--- config.mk ---
export PLATFORM = ihp-sg13g2
export DESIGN_NAME = fetch_unit
export DESIGN_NICKNAME = d
export VERILOG_FILES = /design/src/rtl/fetch_pkg.sv /design/src/rtl/fetch_fifo.sv /design/src/rtl/fetch_unit.sv
export SDC_FILE = /design/constraint.sdc
export NUM_CORES = 1
export LEC_CHECK = 0
export ABC_AREA = 1
export BUFFER_PORTS_ARGS = -buffer_cell sg13g2_buf_4
export CORE_MARGIN = 20
export CORE_UTILIZATION = 25
export CTS_CLUSTER_SIZE = 8
export DETAILED_ROUTE_END_ITERATION = 8
export PLACE_DENSITY_LB_ADDON = 0.25
export SYNTH_ARGS = -nofsm -noshare
export SYNTH_HDL_FRONTEND = slang
export SYNTH_HIERARCHICAL = 1
export SYNTH_SLANG_ARGS = --single-unit
--- constraint.sdc ---
create_clock -name clk -period 2.7 [get_ports clk]
set_input_delay 0.54 -clock clk [delete_from_list [all_inputs] [get_ports clk]]
set_output_delay 0.54 -clock clk [all_outputs]
set_load 0.05 [all_outputs]
--- src/rtl/fetch_pkg.sv ---
// rtl/fetch_pkg.sv - shared types and constants for the instruction-fetch stage
// Purpose: FSM state enum, PC increment, default widths and the buffer entry layout.
// Ports: none (package).
// Optional feature macro: FETCH_ALIGN_CHECK_EN (makes ERR reachable in fetch_unit).
package fetch_pkg;

  localparam int DEF_ADDRESS_WIDTH = 8;
  localparam int DEF_INS_WIDTH     = 32;
  localparam int PC_STEP           = 4;

  typedef enum logic [1:0] {
    RUN  = 2'd0,
    FULL = 2'd1,
    ERR  = 2'd2
  } fetch_state_t;

  // Buffer entry at the default widths; fetch_unit declares the same layout
  // at its own parameterised widths.
  typedef struct packed {
    logic [DEF_INS_WIDTH-1:0]     instr;
    logic [DEF_ADDRESS_WIDTH-1:0] pc;
  } fetch_entry_t;

endpackage

--- src/rtl/fetch_fifo.sv ---
// rtl/fetch_fifo.sv - synchronous instruction buffer with flush
// Purpose: DEPTH-entry FIFO; flush beats push and pop; head read straight from registers.
// Ports: clk, rst (async active-high), push_i, pop_i, flush_i, wdata_i,
//        rdata_o (head), count_o, full_o, empty_o.
module fetch_fifo #(
  parameter int WIDTH = 40,
  parameter int DEPTH = 2
) (
  input  logic                       clk,
  input  logic                       rst,
  input  logic                       push_i,
  input  logic                       pop_i,
  input  logic                       flush_i,
  input  logic [WIDTH-1:0]           wdata_i,
  output logic [WIDTH-1:0]           rdata_o,
  output logic [$clog2(DEPTH):0]     count_o,
  output logic                       full_o,
  output logic                       empty_o
);

  localparam int AW = $clog2(DEPTH);
  localparam int CW = AW + 1;

  logic [WIDTH-1:0] mem_q [DEPTH];
  logic [AW-1:0]    wr_ptr_q;
  logic [AW-1:0]    rd_ptr_q;
  logic [CW-1:0]    count_q;
  logic             do_push;
  logic             do_pop;

  assign empty_o = (count_q == '0);
  assign full_o  = (count_q == CW'(DEPTH));
  assign count_o = count_q;
  assign rdata_o = mem_q[rd_ptr_q];

  assign do_pop  = pop_i && !empty_o;
  // A push into a full buffer is only legal when the head leaves the same cycle.
  assign do_push = push_i && (!full_o || do_pop);

  always_ff @(posedge clk or posedge rst) begin
    if (rst) begin
      wr_ptr_q <= '0;
      rd_ptr_q <= '0;
      count_q  <= '0;
      for (int i = 0; i < DEPTH; i++) begin
        mem_q[i] <= '0;
      end
    end else if (flush_i) begin
      wr_ptr_q <= '0;
      rd_ptr_q <= '0;
      count_q  <= '0;
    end else begin
      if (do_push) begin
        mem_q[wr_ptr_q] <= wdata_i;
        wr_ptr_q        <= wr_ptr_q + AW'(1);
      end
      if (do_pop) begin
        rd_ptr_q <= rd_ptr_q + AW'(1);
      end
      unique case ({do_push, do_pop})
        2'b10:   count_q <= count_q + CW'(1);
        2'b01:   count_q <= count_q - CW'(1);
        default: count_q <= count_q;
      endcase
    end
  end

endmodule

--- src/rtl/fetch_unit.sv ---
// rtl/fetch_unit.sv - instruction-fetch stage: PC, ROM address, buffer and decode handshake
// Purpose: drives rom_addr from the PC, buffers {rom_data, pc}, presents the head to decode
//          over valid/ready, and flushes/reloads on redirect.
// Ports: clk, rst (async active-high); rom_addr/rom_data (ROM side);
//        redirect_valid/redirect_target; instr_valid/instr_ready/instr/instr_pc (decode side);
//        fetch_err (misaligned redirect, sticky).
// Optional feature macro: FETCH_ALIGN_CHECK_EN - misaligned redirects raise fetch_err and
//        park the unit in ERR; when undefined, redirect targets are word-aligned by masking.
module fetch_unit
  import fetch_pkg::*;
#(
  parameter int          ADDRESS_WIDTH = DEF_ADDRESS_WIDTH,
  parameter int          INS_WIDTH     = DEF_INS_WIDTH,
  parameter int          FIFO_DEPTH    = 2,
  parameter int unsigned RESET_PC      = 0
) (
  input  logic                     clk,
  input  logic                     rst,
  output logic [ADDRESS_WIDTH-1:0] rom_addr,
  input  logic [INS_WIDTH-1:0]     rom_data,
  input  logic                     redirect_valid,
  input  logic [ADDRESS_WIDTH-1:0] redirect_target,
  output logic                     instr_valid,
  input  logic                     instr_ready,
  output logic [INS_WIDTH-1:0]     instr,
  output logic [ADDRESS_WIDTH-1:0] instr_pc,
  output logic                     fetch_err
);

  localparam int CW = $clog2(FIFO_DEPTH) + 1;

  typedef struct packed {
    logic [INS_WIDTH-1:0]     instr;
    logic [ADDRESS_WIDTH-1:0] pc;
  } entry_t;

  fetch_state_t             state_q, state_d;
  logic [ADDRESS_WIDTH-1:0] pc_q, pc_d;
  logic                     push, pop, flush;
  logic                     fifo_full, fifo_empty;
  logic [CW-1:0]            fifo_count;
  entry_t                   wr_entry, head;

  assign rom_addr    = pc_q;
  assign instr_valid = !fifo_empty;
  assign instr       = head.instr;
  assign instr_pc    = head.pc;
  assign wr_entry    = '{instr: rom_data, pc: pc_q};

  assign pop  = instr_valid && instr_ready;
  // In FULL a new word only enters when the head leaves; redirect and ERR suppress fetch.
  assign push = ((state_q == RUN && !fifo_full) || pop) && !redirect_valid && (state_q != ERR);

`ifdef FETCH_ALIGN_CHECK_EN
  logic err_q, err_d;
  logic misaligned;
  assign misaligned = (redirect_target[1:0] != 2'b00);
  assign fetch_err  = err_q;

  always_ff @(posedge clk or posedge rst) begin
    if (rst) err_q <= 1'b0;
    else     err_q <= err_d;
  end
`else
  assign fetch_err = 1'b0;
`endif

  always_comb begin
    state_d = state_q;
    pc_d    = pc_q;
    flush   = 1'b0;
`ifdef FETCH_ALIGN_CHECK_EN
    err_d   = err_q;
`endif
    if (redirect_valid) begin
      // The head is discarded, so a concurrent pop has no effect.
      flush = 1'b1;
`ifdef FETCH_ALIGN_CHECK_EN
      if (state_q == ERR) begin
        state_d = ERR;
      end else if (misaligned) begin
        state_d = ERR;
        err_d   = 1'b1;
      end else begin
        pc_d    = redirect_target;
        state_d = RUN;
      end
`else
      pc_d    = redirect_target & ~ADDRESS_WIDTH'(3);
      state_d = RUN;
`endif
    end else begin
      if (push) pc_d = pc_q + ADDRESS_WIDTH'(PC_STEP);
      unique case (state_q)
        RUN:     if (push && !pop && fifo_count == CW'(FIFO_DEPTH - 1)) state_d = FULL;
        FULL:    if (pop && !push) state_d = RUN;
        default: state_d = state_q;
      endcase
    end
  end

  always_ff @(posedge clk or posedge rst) begin
    if (rst) begin
      state_q <= RUN;
      pc_q    <= ADDRESS_WIDTH'(RESET_PC);
    end else begin
      state_q <= state_d;
      pc_q    <= pc_d;
    end
  end

  fetch_fifo #(
    .WIDTH(INS_WIDTH + ADDRESS_WIDTH),
    .DEPTH(FIFO_DEPTH)
  ) u_fifo (
    .clk     (clk),
    .rst     (rst),
    .push_i  (push),
    .pop_i   (pop),
    .flush_i (flush),
    .wdata_i (wr_entry),
    .rdata_o (head),
    .count_o (fifo_count),
    .full_o  (fifo_full),
    .empty_o (fifo_empty)
  );

endmodule
After elaboration in Yosys (flattened, before gate mapping)
Index checks and enable logic that the tools add are counted.
W data, S select, Z words.
{"block": "op_classes", "n_addsub": 5, "magnitude_cmp": 3, "n_eq_ne": 8, "n_mux": 19, "n_bitwise": 3, "n_reduce_logical": 26}
{"op": "$mux W40", "n": 4}
{"op": "$bwmux W80", "n": 1}
{"op": "$demux W40 S1", "n": 1}
{"op": "$mux W8", "n": 2}
{"op": "$logic_and A1 B1 Y1", "n": 10}
{"op": "$add A8 B3 Y8 const B", "n": 1}
{"op": "$mux W2", "n": 4}
{"op": "$pmux W2 S2", "n": 2}
{"op": "$eq A2 B1 Y1 const B", "n": 3}
{"op": "$reduce_bool A2 Y1", "n": 3}
{"op": "$reduce_bool A3 Y1", "n": 2}
{"op": "$logic_not A1 Y1", "n": 5}
{"op": "$mux W1", "n": 5}
{"op": "$eq A2 B2 Y1 const B", "n": 2}
{"op": "$ge A2 B2 Y1 const B", "n": 2}
{"op": "$logic_not A2 Y1", "n": 2}
{"op": "$not A1 Y2", "n": 2}
{"op": "$ne A3 B2 Y1 const B", "n": 1}
{"op": "$ne A3 B3 Y1 const B", "n": 1}
{"op": "$reduce_and A3 Y1", "n": 1}
{"op": "$add A1 B1 Y1 const B", "n": 2}
{"op": "$add A2 B1 Y2 const B", "n": 1}
{"op": "$logic_or A1 B1 Y1", "n": 2}
{"op": "$lt A2 B1 Y1 const B", "n": 1}
{"op": "4 further kinds", "n": 4}
{"block": "word_totals", "register_bits": 94, "inputBits": 44, "output_inout_bits": 50, "wordCells": 71}

Longest topological paths before layout
Gate-level depths: netlist (run 1).
{"block": "logic_depth", "ltp_word": 11, "mapped_depth": 13, "depth_no_buf": 12}

Modules after synthesis
The synthesis (run 1) kept the hierarchy.
{"module": "fetch_fifo", "n_inst": 1, "cells_per_inst": 379, "area_per_inst_um2": 7281.2, "seq_area_each_um2": 4115.1}
{"module": "fetch_unit", "n_inst": 1, "cells_per_inst": 58, "area_per_inst_um2": 814.6, "seq_area_each_um2": 342.9}

Worst setup path after synthesis (run 1)
No wires, ideal clock.
{"block": "synth_timing", "path_kind": "input to register", "from": "input instr_ready", "to": "register u_fifo/mem_q[71] (netlist bit)", "setup_time_ps": 126, "arrival_ps": 1322, "t_required_ps": 2574, "setup_slack_ps": 1251, "cell_stages": 10, "n_path_buf": 2, "cell_sequence": "nand2_2 inv_2 nor2_2 nor2_2 inv_1 nor2_2 nand2_2 buf_16 buf_8 o21ai_1"}
{"block": "synth_via", "elab_chain_cells": 6, "word_cells_on_any_way": 8, "classes_between": "reduce/logical (8)"}
{"item": "from (decl)", "line_no": "fetch_unit.sv:24", "text": "input logic instr_ready,"}
{"item": "$logic_and A1 B1 Y1", "line_no": "fetch_unit.sv:50", "text": "assign pop = instr_valid && instr_ready;"}
{"item": "named net pop", "line_no": "fetch_unit.sv:39", "text": "logic push, pop, flush;"}
{"item": "$logic_or A1 B1 Y1", "line_no": "fetch_unit.sv:52", "text": "assign push = ((state_q == RUN && !fifo_full) || pop) && !redirect_valid && (state_q != ERR);"}
{"item": "$logic_and A1 B1 Y1 (2 in series)", "line_no": "fetch_unit.sv:52"}
{"item": "named net push", "line_no": "fetch_unit.sv:39"}
{"item": "$logic_and A1 B1 Y1", "line_no": "fetch_fifo.sv:38", "text": "assign do_push = push_i && (!full_o || do_pop);"}
{"item": "$reduce_and A2 Y1 (no line)"}
{"item": "to (signal, indexed assignment)", "line_no": "fetch_fifo.sv:54", "text": "mem_q[wr_ptr_q] <= wdata_i;"}
{"item": "to (decl)", "line_no": "fetch_fifo.sv:24", "text": "logic [WIDTH-1:0] mem_q [DEPTH];"}
The timed path passes the listed nets, and every way through them passes these cells.
A chain may end at the register's enable or synchronous reset.

Worst setup path in the final report (run 1)
{"block": "layout_timing", "from": "register u_fifo.rd_ptr_q", "to": "output instr[13]"}
{"block": "layout_via", "elab_chain_cells": 4}
{"item": "from (decl)", "line_no": "fetch_fifo.sv:26", "text": "logic [AW-1:0] rd_ptr_q;"}
{"item": "from (signal assigned)", "line_no": "fetch_fifo.sv:58", "text": "rd_ptr_q <= rd_ptr_q + AW'(1);"}
{"item": "$not A1 Y2 (not written as such)", "line_no": "fetch_fifo.sv:34", "text": "assign rdata_o = mem_q[rd_ptr_q];"}
{"item": "$mux W40 (not written as such) (3 in series)", "line_no": "fetch_fifo.sv:34"}
{"item": "to (decl)", "line_no": "fetch_unit.sv:25", "text": "output logic [INS_WIDTH-1:0] instr,"}
No other way between the ends. The select of a mux whose other input is x is not followed.

==> metrics.cfg, run 1 <==
[cts]
cts_tree = done
clock_tree.buffer_depth = 2
postCtsSetupRepairBufs = 0
cts-root-buf = buf_8
clk_latency_ps = 300
numCtsBuffers = 17
clk_pin_slew_ps = 30
ctsResizeCount = 0
htree_levels = 4
hold_buffers = 0
clock_sinks = 91

[worst_setup_path]
endpoint = instr[13]
rrSetupSlack_ps = 1030
rr_worst_depth = 14
worst-path-max-fanout = 8
crit_chain = buf_2 > buf_1 > mux2_1 > buf_4
crit_path_start_kind = flip-flop
critPathKind = flip-flop to output pin
end_kind = output pin
crit_start = u_fifo/rd_ptr_q
cp_slowest_stage_delay_ps = 320
crit_required_ps = 2160
crit_slowest_cell = dfrbpq_1
r2r-end = u_fifo/mem_q[69]
r2r-start = u_fifo/count_o[1]
arrival_ps = 1460

[drt]
postRouteAntennaNets = 0
vias = 3261
drt_pre_antenna_iters = 4
drc_errors = 0
wl_mm = 14.8
viasPerCell = 5.70
wl_per_cell_um = 25.9
dr.first_iter.drc_count = 105

[timing]
fin_crit_ps = 2000
drv_slew = 0
worst_pin_slew_ps = 257
grt_setup_unrepaired = false
clock.fmax_ghz = 0.501
finalClockSkew_ps = 6.64
fanout_violations = 1
min_period_over_period_pct = 74.0
max_slew_margin_pct = 89.7
setup_violations = 0
setup_slack_ps = 703
setup_tns_ps = 0
finalHoldViolations = 0

[die]
taps = 0
die_h_um = 220
io_pins = 94
die_area_um2 = 48400
fp.dieW_um = 220
start_util_pct = 25.9
coreArea_um2 = 31200
rows = 46

[global_route]
grt_start_max_net_pins = 17
antenna_found_initial = 0
grt_pass1_wl_mm = 23.1
grt-ovfl-total = 0
grt_pass1_vias = 3567
grt_util_all_layers_pct = 4.30

[finish]
layout.nets = 613
antenna_cells = 0
multi_input_area_um2 = 2650
drive_gt1_share_pct = 21.9
design_area_um2 = 9850
register_area_um2 = 4460
final_util_pct = 31.6
nFillCells = 2068
area_growth_pct = 21.7

[power_and_ir_drop]
p_total_mw = 5.86
max-vdd-ir-drop_mv = 3.75
cellPowerDensity_nw_per_um2 = 594
leakagePower_nw = 1400

[place]
gp_congestion = 0.523
dpl_cell_area_um2 = 9080
place_ws_ps = 788
io_buffers = 88
dp.final_hpwl_mm = 11.5

[synthesis]
synth_warnings = 4
synth-seq-cells = 91
synth_cell_types = 26
synth-seq-area-share_pct = 55.1
synthesis.area_um2 = 8100
syn_inst = 437
synth.avg_cell_area_um2 = 18.5

[job]
max_cap_violations = 0

[status]
violations = max-fanout violations
status = finished with violations

[worst_hold_path]
hp-class = flip-flop to flip-flop
min_path_cells = 2

[cells in the final DEF (no fill, tap or decap)]
master,count
a21oi_1,3
a22oi_1,3
buf_1,45
buf_16,16
buf_2,3
buf_4,88
buf_8,1
dfrbpq_1,91
inv_1,54
inv_2,1
inv_4,3
mux2_1,40
nand2_1,96
nand2_2,5
nand2b_1,2
nand3_1,8
nand3b_1,4
nand4_1,2
nor2_1,6
nor2_2,4
nor2b_1,3
nor3_1,1
nor3_2,3
o21ai_1,84
or2_2,1
tielo,5
[worst min path at each step]
stage	endpoint	slack, ps	startpoint
2_1_floorplan	u_fifo/mem_q[41]	270	u_fifo/mem_q[41]
3_3_place_gp	u_fifo/mem_q[22]	280	u_fifo/mem_q[22]
3_5_place_dp	u_fifo/mem_q[49]	280	u_fifo/mem_q[49]
4_1_cts	u_fifo/mem_q[51]	290	u_fifo/mem_q[51]
5_1_grt	u_fifo/mem_q[79]	300	u_fifo/mem_q[79]
6_report	u_fifo/mem_q[51]	290	u_fifo/mem_q[51]
[report_power, final]
part | switching, mW | internal, mW | total (mW)
combinational | 1.01 | 0.691 | 1.71
sequential | 0.198 | 2.64 | 2.84
clock | 0.418 | 0.892 | 1.31
[Yosys cell counts]
library cell	number	area [um2]
inv_2	1	7.26
inv_4	3	32.7
dfrbpq_1	91	4460
nor2b_1	3	27.2
nor3_2	3	49.0
nand4_1	2	21.8
nand3_1	8	72.6
nor2_1	6	43.5
nand2_2	5	54.4
buf_8	10	236
o21ai_1	84	762
buf_4	1	14.5
buf_2	4	36.3
a22oi_1	3	32.5
inv_1	49	267
or2_2	1	10.9
a21oi_1	3	27.2
nand2b_1	2	18.1
buf_16	8	363
nand2_1	96	697
mux2_1	40	726
nor2_2	4	43.5
nor3_1	1	9.07
buf_1	4	29.0
nand3b_1	4	50.8
tielo	1	7.26
[area by class of cell]
| type | count | share of cell area [%] |
|---|---|---|
| Clock inverter | 5 | 0.276 |
| Timing Repair Buffer | 136 | 16.6 |
| Sequential cell | 91 | 45.2 |
| Clock buffer | 17 | 7.60 |
| Multi-Input combinational cell | 265 | 26.8 |
| Tie cell | 5 | 0.368 |
| Inverter | 53 | 3.11 |
[cell families after synthesis]
group,synth area share (%)
AO/OA/AOI/OAI,10.2
other,0.0896
AND/OR/NAND/NOR,13.6
multiplexers,8.96
flip-flops,55.1
buffers and inverters,12.2
[metrics by stage]
| stage | std cells | hold WS [ps] |
|---|---|---|
| 2_1_floorplan | 441 | 266 |
| 6_report | 572 | 287 |
| 4_1_cts | 572 | 290 |
| 5_1_grt | 572 | 304 |
| 3_3_place_gp | 550 | 277 |
| 3_5_place_dp | 550 | 280 |
[sequential cells by signal, summed over array words and instances (netlist names)]
signal and count:
rom_addr 6, state_q 1, u_fifo/count_o 2, u_fifo/mem_q 80, u_fifo/rd_ptr_q 1, u_fifo/wr_ptr_q 1
[metal layers]
layer / vias up / GRT usage [%] / wire [um]
Metal2: 1483 / 10.0 / 7740
Metal5: - / 0 / 1
Metal1: 1748 / - / -
Metal3: 28 / 7.46 / 6890
Metal4: 2 / 0 / 192
[critical path: cells and delay by family (launching register included)]
family	cells	cell delay, ps
DFF	1	320
buffers and inverters	3	610
muxes	1	230
Power figures use the tool's default switching activity.
==> run 2: changes to the inputs <==
==> constraint.sdc (replaced) <==
create_clock -name clk -period 1.9 [get_ports clk]
set_input_delay 0.38 -clock clk [delete_from_list [all_inputs] [get_ports clk]]
set_output_delay 0.38 -clock clk [all_outputs]
set_load 0.05 [all_outputs]
==> run 2 against run 1 <==
The flow still finishes with violations (max-fanout violations). Sequential power is 42% higher. Register-to-register slack worse by 640 ps. Non-clock buffer count is 6 higher. Critical path depth stayed put. Worst setup slack worse by 420 ps. Global-route usage hardly changed. Largest cell class unchanged.
==> metrics.cfg, run 2 (synthesis results as in run 1) <==
[die]
die_area_um2 = 48400  ; unchanged
coreArea_um2 = 31200  ; unchanged
die_h_um = 220  ; unchanged
io_pins = 94  ; unchanged
taps = 0  ; unchanged
start_util_pct = 25.9  ; unchanged
rows = 46  ; unchanged
fp.dieW_um = 220  ; unchanged

[finish]
design_area_um2 = 9930  ; was 9850 um2
nFillCells = 2074  ; was 2068
antenna_cells = 0  ; unchanged
register_area_um2 = 4460  ; unchanged
drive_gt1_share_pct = 22.5  ; was 21.9%
largest_reg_flops = 80  ; unchanged
area_growth_pct = 22.6  ; was 21.7%
layout_commonest_cell = nand2_1  ; unchanged
multi_input_area_um2 = 2650  ; unchanged
layout.nets = 619  ; was 613
regMostFlops = u_fifo/mem_q  ; unchanged
final_cell_mix = 96 x nand2_1, 91 x dfrbpq_1, 89 x buf_4, 84 x o21ai_1, 53 x inv_1  ; was 96 x nand2_1, 91 x dfrbpq_1, 88 x buf_4, 84 x o21ai_1, 54 x inv_1

[cts]
cts-root-buf = buf_8  ; unchanged
clk_latency_ps = 300  ; about the same
cts_tree = done  ; unchanged
numCtsBuffers = 17  ; unchanged
postCtsSetupRepairBufs = 0  ; unchanged
hold_buffers = 0  ; unchanged
ctsResizeCount = 0  ; unchanged
clk_pin_slew_ps = 30  ; about the same
htree_levels = 4  ; unchanged
clock_tree.buffer_depth = 2  ; unchanged
clock_sinks = 91  ; unchanged

[place]
dp.final_hpwl_mm = 11.6  ; was 11.5 mm
io_buffers = 88  ; unchanged
dpl_cell_area_um2 = 9150  ; was 9080 um2
gp_congestion = 0.526  ; was 0.523

[worst_hold_path]
hp-class = input pin to flip-flop  ; was flip-flop to flip-flop

[timing]
finalClockSkew_ps = 2.68  ; was 6.64 ps
fanout_violations = 1  ; unchanged
grt_setup_unrepaired = false  ; unchanged
finalHoldViolations = 0  ; unchanged
max_slew_margin_pct = 89.6  ; was 89.7%
clock.fmax_ghz = 0.619
worst_pin_slew_ps = 261  ; was 257 ps
fin_crit_ps = 1620
setup_violations = 0  ; unchanged
min_period_over_period_pct = 85.1
whs_ps = 271  ; was 287 ps
drv_slew = 0  ; unchanged
setup_tns_ps = 0  ; unchanged

[worst_setup_path]
crit_slowest_cell = dfrbpq_1  ; unchanged
crit_chain = buf_4 > buf_2 > mux2_1 > buf_4  ; was buf_2 > buf_1 > mux2_1 > buf_4
critPathKind = flip-flop to output pin  ; unchanged
crit_required_ps = 1520  ; was 2160 ps
crit_path_start_kind = flip-flop  ; unchanged
cp_slowest_stage_delay_ps = 300  ; was 320 ps
cp_common_cell = buf_4
worst-path-max-fanout = 7  ; was 8
arrival_ps = 1240  ; was 1460 ps
end_kind = output pin  ; unchanged

[job]
max_cap_violations = 0  ; unchanged

[power_and_ir_drop]
p_total_mw = 8.32  ; was 5.86 mW
leakagePower_nw = 1390  ; was 1400 nW
cellPowerDensity_nw_per_um2 = 838  ; was 594 nW/um2
max-vdd-ir-drop_mv = 20.4  ; was 3.75 mV

[status]
violations = max-fanout violations  ; unchanged
status = finished with violations  ; unchanged

[drt]
wl_per_cell_um = 25.6  ; was 25.9 um
dr.first_iter.drc_count = 83  ; was 105
wl_mm = 14.8  ; about the same
drt_pre_antenna_iters = 4  ; unchanged
vias = 3234  ; was 3261
viasPerCell = 5.60  ; was 5.70
postRouteAntennaNets = 0  ; unchanged
drc_errors = 0  ; unchanged

[global_route]
grt_util_all_layers_pct = 4.25  ; was 4.30%
grt_pass1_vias = 3554  ; was 3567
grt_pass1_wl_mm = 23.0  ; was 23.1 mm
grt-ovfl-total = 0  ; unchanged
grt_start_max_net_pins = 17  ; unchanged
antenna_found_initial = 0  ; unchanged

[run 2: layer usage]
metal   share of wire (%)  global-route usage, %  up-vias  wire length (um)
Metal1                  -                      -     1760                 -
Metal2                 52                   9.87     1448              7740
Metal3                 47                   7.40       26              6960
Metal4               0.82                      0        0               122
Metal5                  0                      0        -                 0
[run 2: final timing paths]
path / start / end / slack [ps] / cells past startpoint
max reg2reg: u_fifo/count_o[1] / u_fifo/mem_q[17] / 390 / 13
min reg2reg: u_fifo/mem_q[53] / u_fifo/mem_q[53] / 290 / 2
max: u_fifo/rd_ptr_q / instr[6] / 280 / 4
min in group asynchronous: rst / u_fifo/mem_q[44] / 400 / 2
min: rom_data[14] / u_fifo/mem_q[22] / 270 / 3
max in group asynchronous: rst / u_fifo/mem_q[22] / 980 / 4
[run 2: final cells by class]
type                    instances  share of cell area [%]
multi-input cells             265                    26.6
tie cells                       5                   0.366
clock buffers                  17                    7.55
clock inverters                 5                   0.274
inverters                      53                    3.11
repair buffers                142                    17.1
flip-flops and latches         91                    44.9
[run 2: through the flow]
| stage | instances | setup slack, ps | utilization, % |
|---|---|---|---|
| after floorplan | 441 | 562 | - |
| after detailed placement | 556 | 354 | 29.3 |
| final | 578 | 283 | 31.8 |
| after CTS | 578 | 203 | 31.8 |
| after global routing | 578 | 146 | 31.8 |
| after global placement | 556 | 373 | 29.3 |
[run 2: power by group]
group	internal, mW	total, mW	switching, mW
Combinational	0.989	2.43	1.44
Sequential	3.76	4.04	0.280
Clock	1.27	1.85	0.585
[run 2: critical path, delay by kind of cell, from the launching register on]
family	cells	cell delay (ps)
buffers and inverters	3	450
flip-flops	1	300
multiplexers	1	190
==> run 3: changes to the inputs <==
--- a/config.mk
+++ b/config.mk
@@ -9,6 +9,7 @@
 export BUFFER_PORTS_ARGS = -buffer_cell sg13g2_buf_4
 export CORE_MARGIN = 20
 export CORE_UTILIZATION = 25
+export CTS_BUF_LIST = sg13g2_buf_8
 export CTS_CLUSTER_SIZE = 8
 export DETAILED_ROUTE_END_ITERATION = 8
 export PLACE_DENSITY_LB_ADDON = 0.25
==> run 3 against run 2 <==
The flow still finishes with violations (max-fanout violations). Highest routed layer unchanged. Fmax up 4.0%. Clock power down 38%. Sequential power about the same. Non-clock buffer count unchanged. Total power down 8.6%. Flip-flop and latch count unchanged. Critical path depth unchanged. Via count up 0.28%.
==> metrics.cfg, run 3 (synthesis results as in run 1) <==
[global_route]
antenna_found_initial = 0  ; unchanged
use_metal2_pct = 9.91  ; was 9.87%
grt_start_max_net_pins = 17  ; unchanged
grtUsagemetal3_pct = 7.38  ; was 7.40%
grt_util_all_layers_pct = 4.26  ; was 4.25%
grt-ovfl-total = 0  ; unchanged
grt_busiest_layer = Metal2  ; unchanged
use_metal4_pct = 0  ; unchanged
grt_pass1_wl_mm = 23.0  ; unchanged
grt_pass1_vias = 3561  ; was 3554

[worst_setup_path]
end_kind = output pin  ; unchanged
crit_slowest_cell = dfrbpq_1  ; unchanged
crit_chain = buf_4 > buf_2 > mux2_1 > buf_4  ; unchanged
path_buf_inv = 3  ; unchanged
cp_common_cell = buf_4  ; unchanged
critPathKind = flip-flop to output pin  ; unchanged
rr_worst_depth = 13  ; unchanged
cp.depth = 4  ; unchanged
crit_family = buffers and inverters  ; unchanged
rrSetupSlack_ps = 390  ; about the same
r2r-start = u_fifo/count_o[1]  ; unchanged
cp_slowest_stage_delay_ps = 300  ; about the same
crit_required_ps = 1520  ; about the same
arrival_ps = 1170  ; was 1240 ps
crit_path_start_kind = flip-flop  ; unchanged
worst-path-max-fanout = 7  ; unchanged
r2r-end = u_fifo/mem_q[17]  ; unchanged
endpoint = instr[6]  ; unchanged
crit_start = u_fifo/rd_ptr_q  ; unchanged

[worst_hold_path]
hp-class = flip-flop to flip-flop  ; was input pin to flip-flop

[timing]
fin_crit_ps = 1550  ; was 1620 ps
drv_slew = 0  ; unchanged
min_period_over_period_pct = 81.8  ; was 85.1%
whs_ps = 287  ; was 271 ps
finalClockSkew_ps = 2.71  ; was 2.68 ps
finalHoldViolations = 0  ; unchanged
grt_setup_unrepaired = false  ; unchanged
setup_tns_ps = 0  ; unchanged
fanout_violations = 1  ; unchanged
max_slew_margin_pct = 89.8  ; was 89.6%
clock.fmax_ghz = 0.644  ; was 0.619 GHz
setup_violations = 0  ; unchanged
worst_pin_slew_ps = 257  ; was 261 ps
setup_slack_ps = 346  ; was 283 ps

[die]
rows = 46  ; unchanged
coreArea_um2 = 31200  ; unchanged
fp.dieW_um = 220  ; unchanged
die_area_um2 = 48400  ; unchanged
taps = 0  ; unchanged
io_pins = 94  ; unchanged
start_util_pct = 25.9  ; unchanged
die_h_um = 220  ; unchanged

[finish]
drive_gt1_share_pct = 22.5  ; unchanged
layout_commonest_cell = nand2_1  ; unchanged
final_cell_mix = 96 x nand2_1, 91 x dfrbpq_1, 89 x buf_4, 84 x o21ai_1, 53 x inv_1  ; unchanged
regMostFlops = u_fifo/mem_q  ; unchanged
area_growth_pct = 18.3  ; was 22.6%
layout.nets = 619  ; unchanged
nFillCells = 2105  ; was 2074
antenna_cells = 0  ; unchanged
largest_reg_flops = 80  ; unchanged

[place]
place_ws_ps = 354  ; unchanged
io_buffers = 88  ; unchanged
dp.final_hpwl_mm = 11.6  ; unchanged
gp_congestion = 0.526  ; unchanged

[cts]
postCtsSetupRepairBufs = 0  ; unchanged
clk_latency_ps = 230  ; was 300 ps
htree_levels = 4  ; unchanged
clock_sinks = 91  ; unchanged
numCtsBuffers = 17  ; unchanged
clk_pin_slew_ps = 30  ; about the same
ctsResizeCount = 0  ; unchanged
hold_buffers = 0  ; unchanged
cts-root-buf = buf_8  ; unchanged
clock_tree.buffer_depth = 2  ; unchanged
cts_tree = done  ; unchanged

[status]
violations = max-fanout violations  ; unchanged
status = finished with violations  ; unchanged

[power_and_ir_drop]
cellPowerDensity_nw_per_um2 = 794  ; was 838 nW/um2
max-vdd-ir-drop_mv = 20.3  ; was 20.4 mV
leakagePower_nw = 1400  ; was 1390 nW

[job]
max_cap_violations = 0  ; unchanged

[drt]
viasPerCell = 5.61  ; was 5.60
dr.first_iter.drc_count = 69  ; was 83
drc_errors = 0  ; unchanged
wl_mm = 14.9  ; was 14.8 mm
vias = 3243  ; was 3234
drt_pre_antenna_iters = 4  ; unchanged
wl_per_cell_um = 25.7  ; was 25.6 um
postRouteAntennaNets = 0  ; unchanged

[run 3: changes by cell type in the layout (fill, tap and decap cells not counted)]
cell    change
buf_16     -16
buf_8      +16
[run 3: how the worst min path moves through the flow]
stage	cells after the start	from	slack [ps]	endpoint
global placement	2	u_fifo/mem_q[62]	280	u_fifo/mem_q[62]
floorplan	2	u_fifo/mem_q[41]	270	u_fifo/mem_q[41]
CTS	2	u_fifo/mem_q[34]	290	u_fifo/mem_q[34]
global route	2	u_fifo/mem_q[41]	300	u_fifo/mem_q[41]
detailed placement	2	u_fifo/mem_q[34]	280	u_fifo/mem_q[34]
finish	2	u_fifo/mem_q[53]	290	u_fifo/mem_q[53]
[run 3: per-stage QoR]
| step | instance area [um2] | std cells | power (mW) | util, % |
|---|---|---|---|---|
| after global routing | 9580 | 578 | 8.01 | 30.7 |
| after CTS | 9580 | 578 | 7.71 | 30.7 |
| after floorplan | 8130 | 441 | 5.74 | - |
| after detailed placement | 9150 | 556 | 6.54 | 29.3 |
| after global placement | 9150 | 556 | 6.49 | 29.3 |
| final | 9580 | 578 | 7.61 | 30.7 |
[run 3: per-layer routing]
metal,wire (um),vias to the layer above
Metal2,7790,1459
Metal3,6980,22
Metal1,-,1762
Metal5,0,-
Metal4,87,0
[run 3: where the power goes]
part	switching (mW)	internal, mW
Combinational	1.44	0.989
Clock	0.481	0.659
Sequential	0.279	3.76
Total	2.20	5.40
[run 3: area by class of cell]
cell class	count	area (um2)	share of cell area, %
Tie cell	5	36.3	0.379
Clock inverter	5	27.2	0.284
Multi-Input combinational cell	265	2650	27.6
Sequential cell	91	4460	46.5
Inverter	53	308	3.22
Timing Repair Buffer	142	1700	17.8
Clock buffer	17	401	4.19
[run 3: worst reg2reg max path: cells and delay by family (launching register included)]
family | cells | stage delay (ps)
buffers and inverters | 5 | 600
and+or+nand+nor | 7 | 500
AOI/OAI and AO/OA | 1 | 50
DFF | 1 | 240
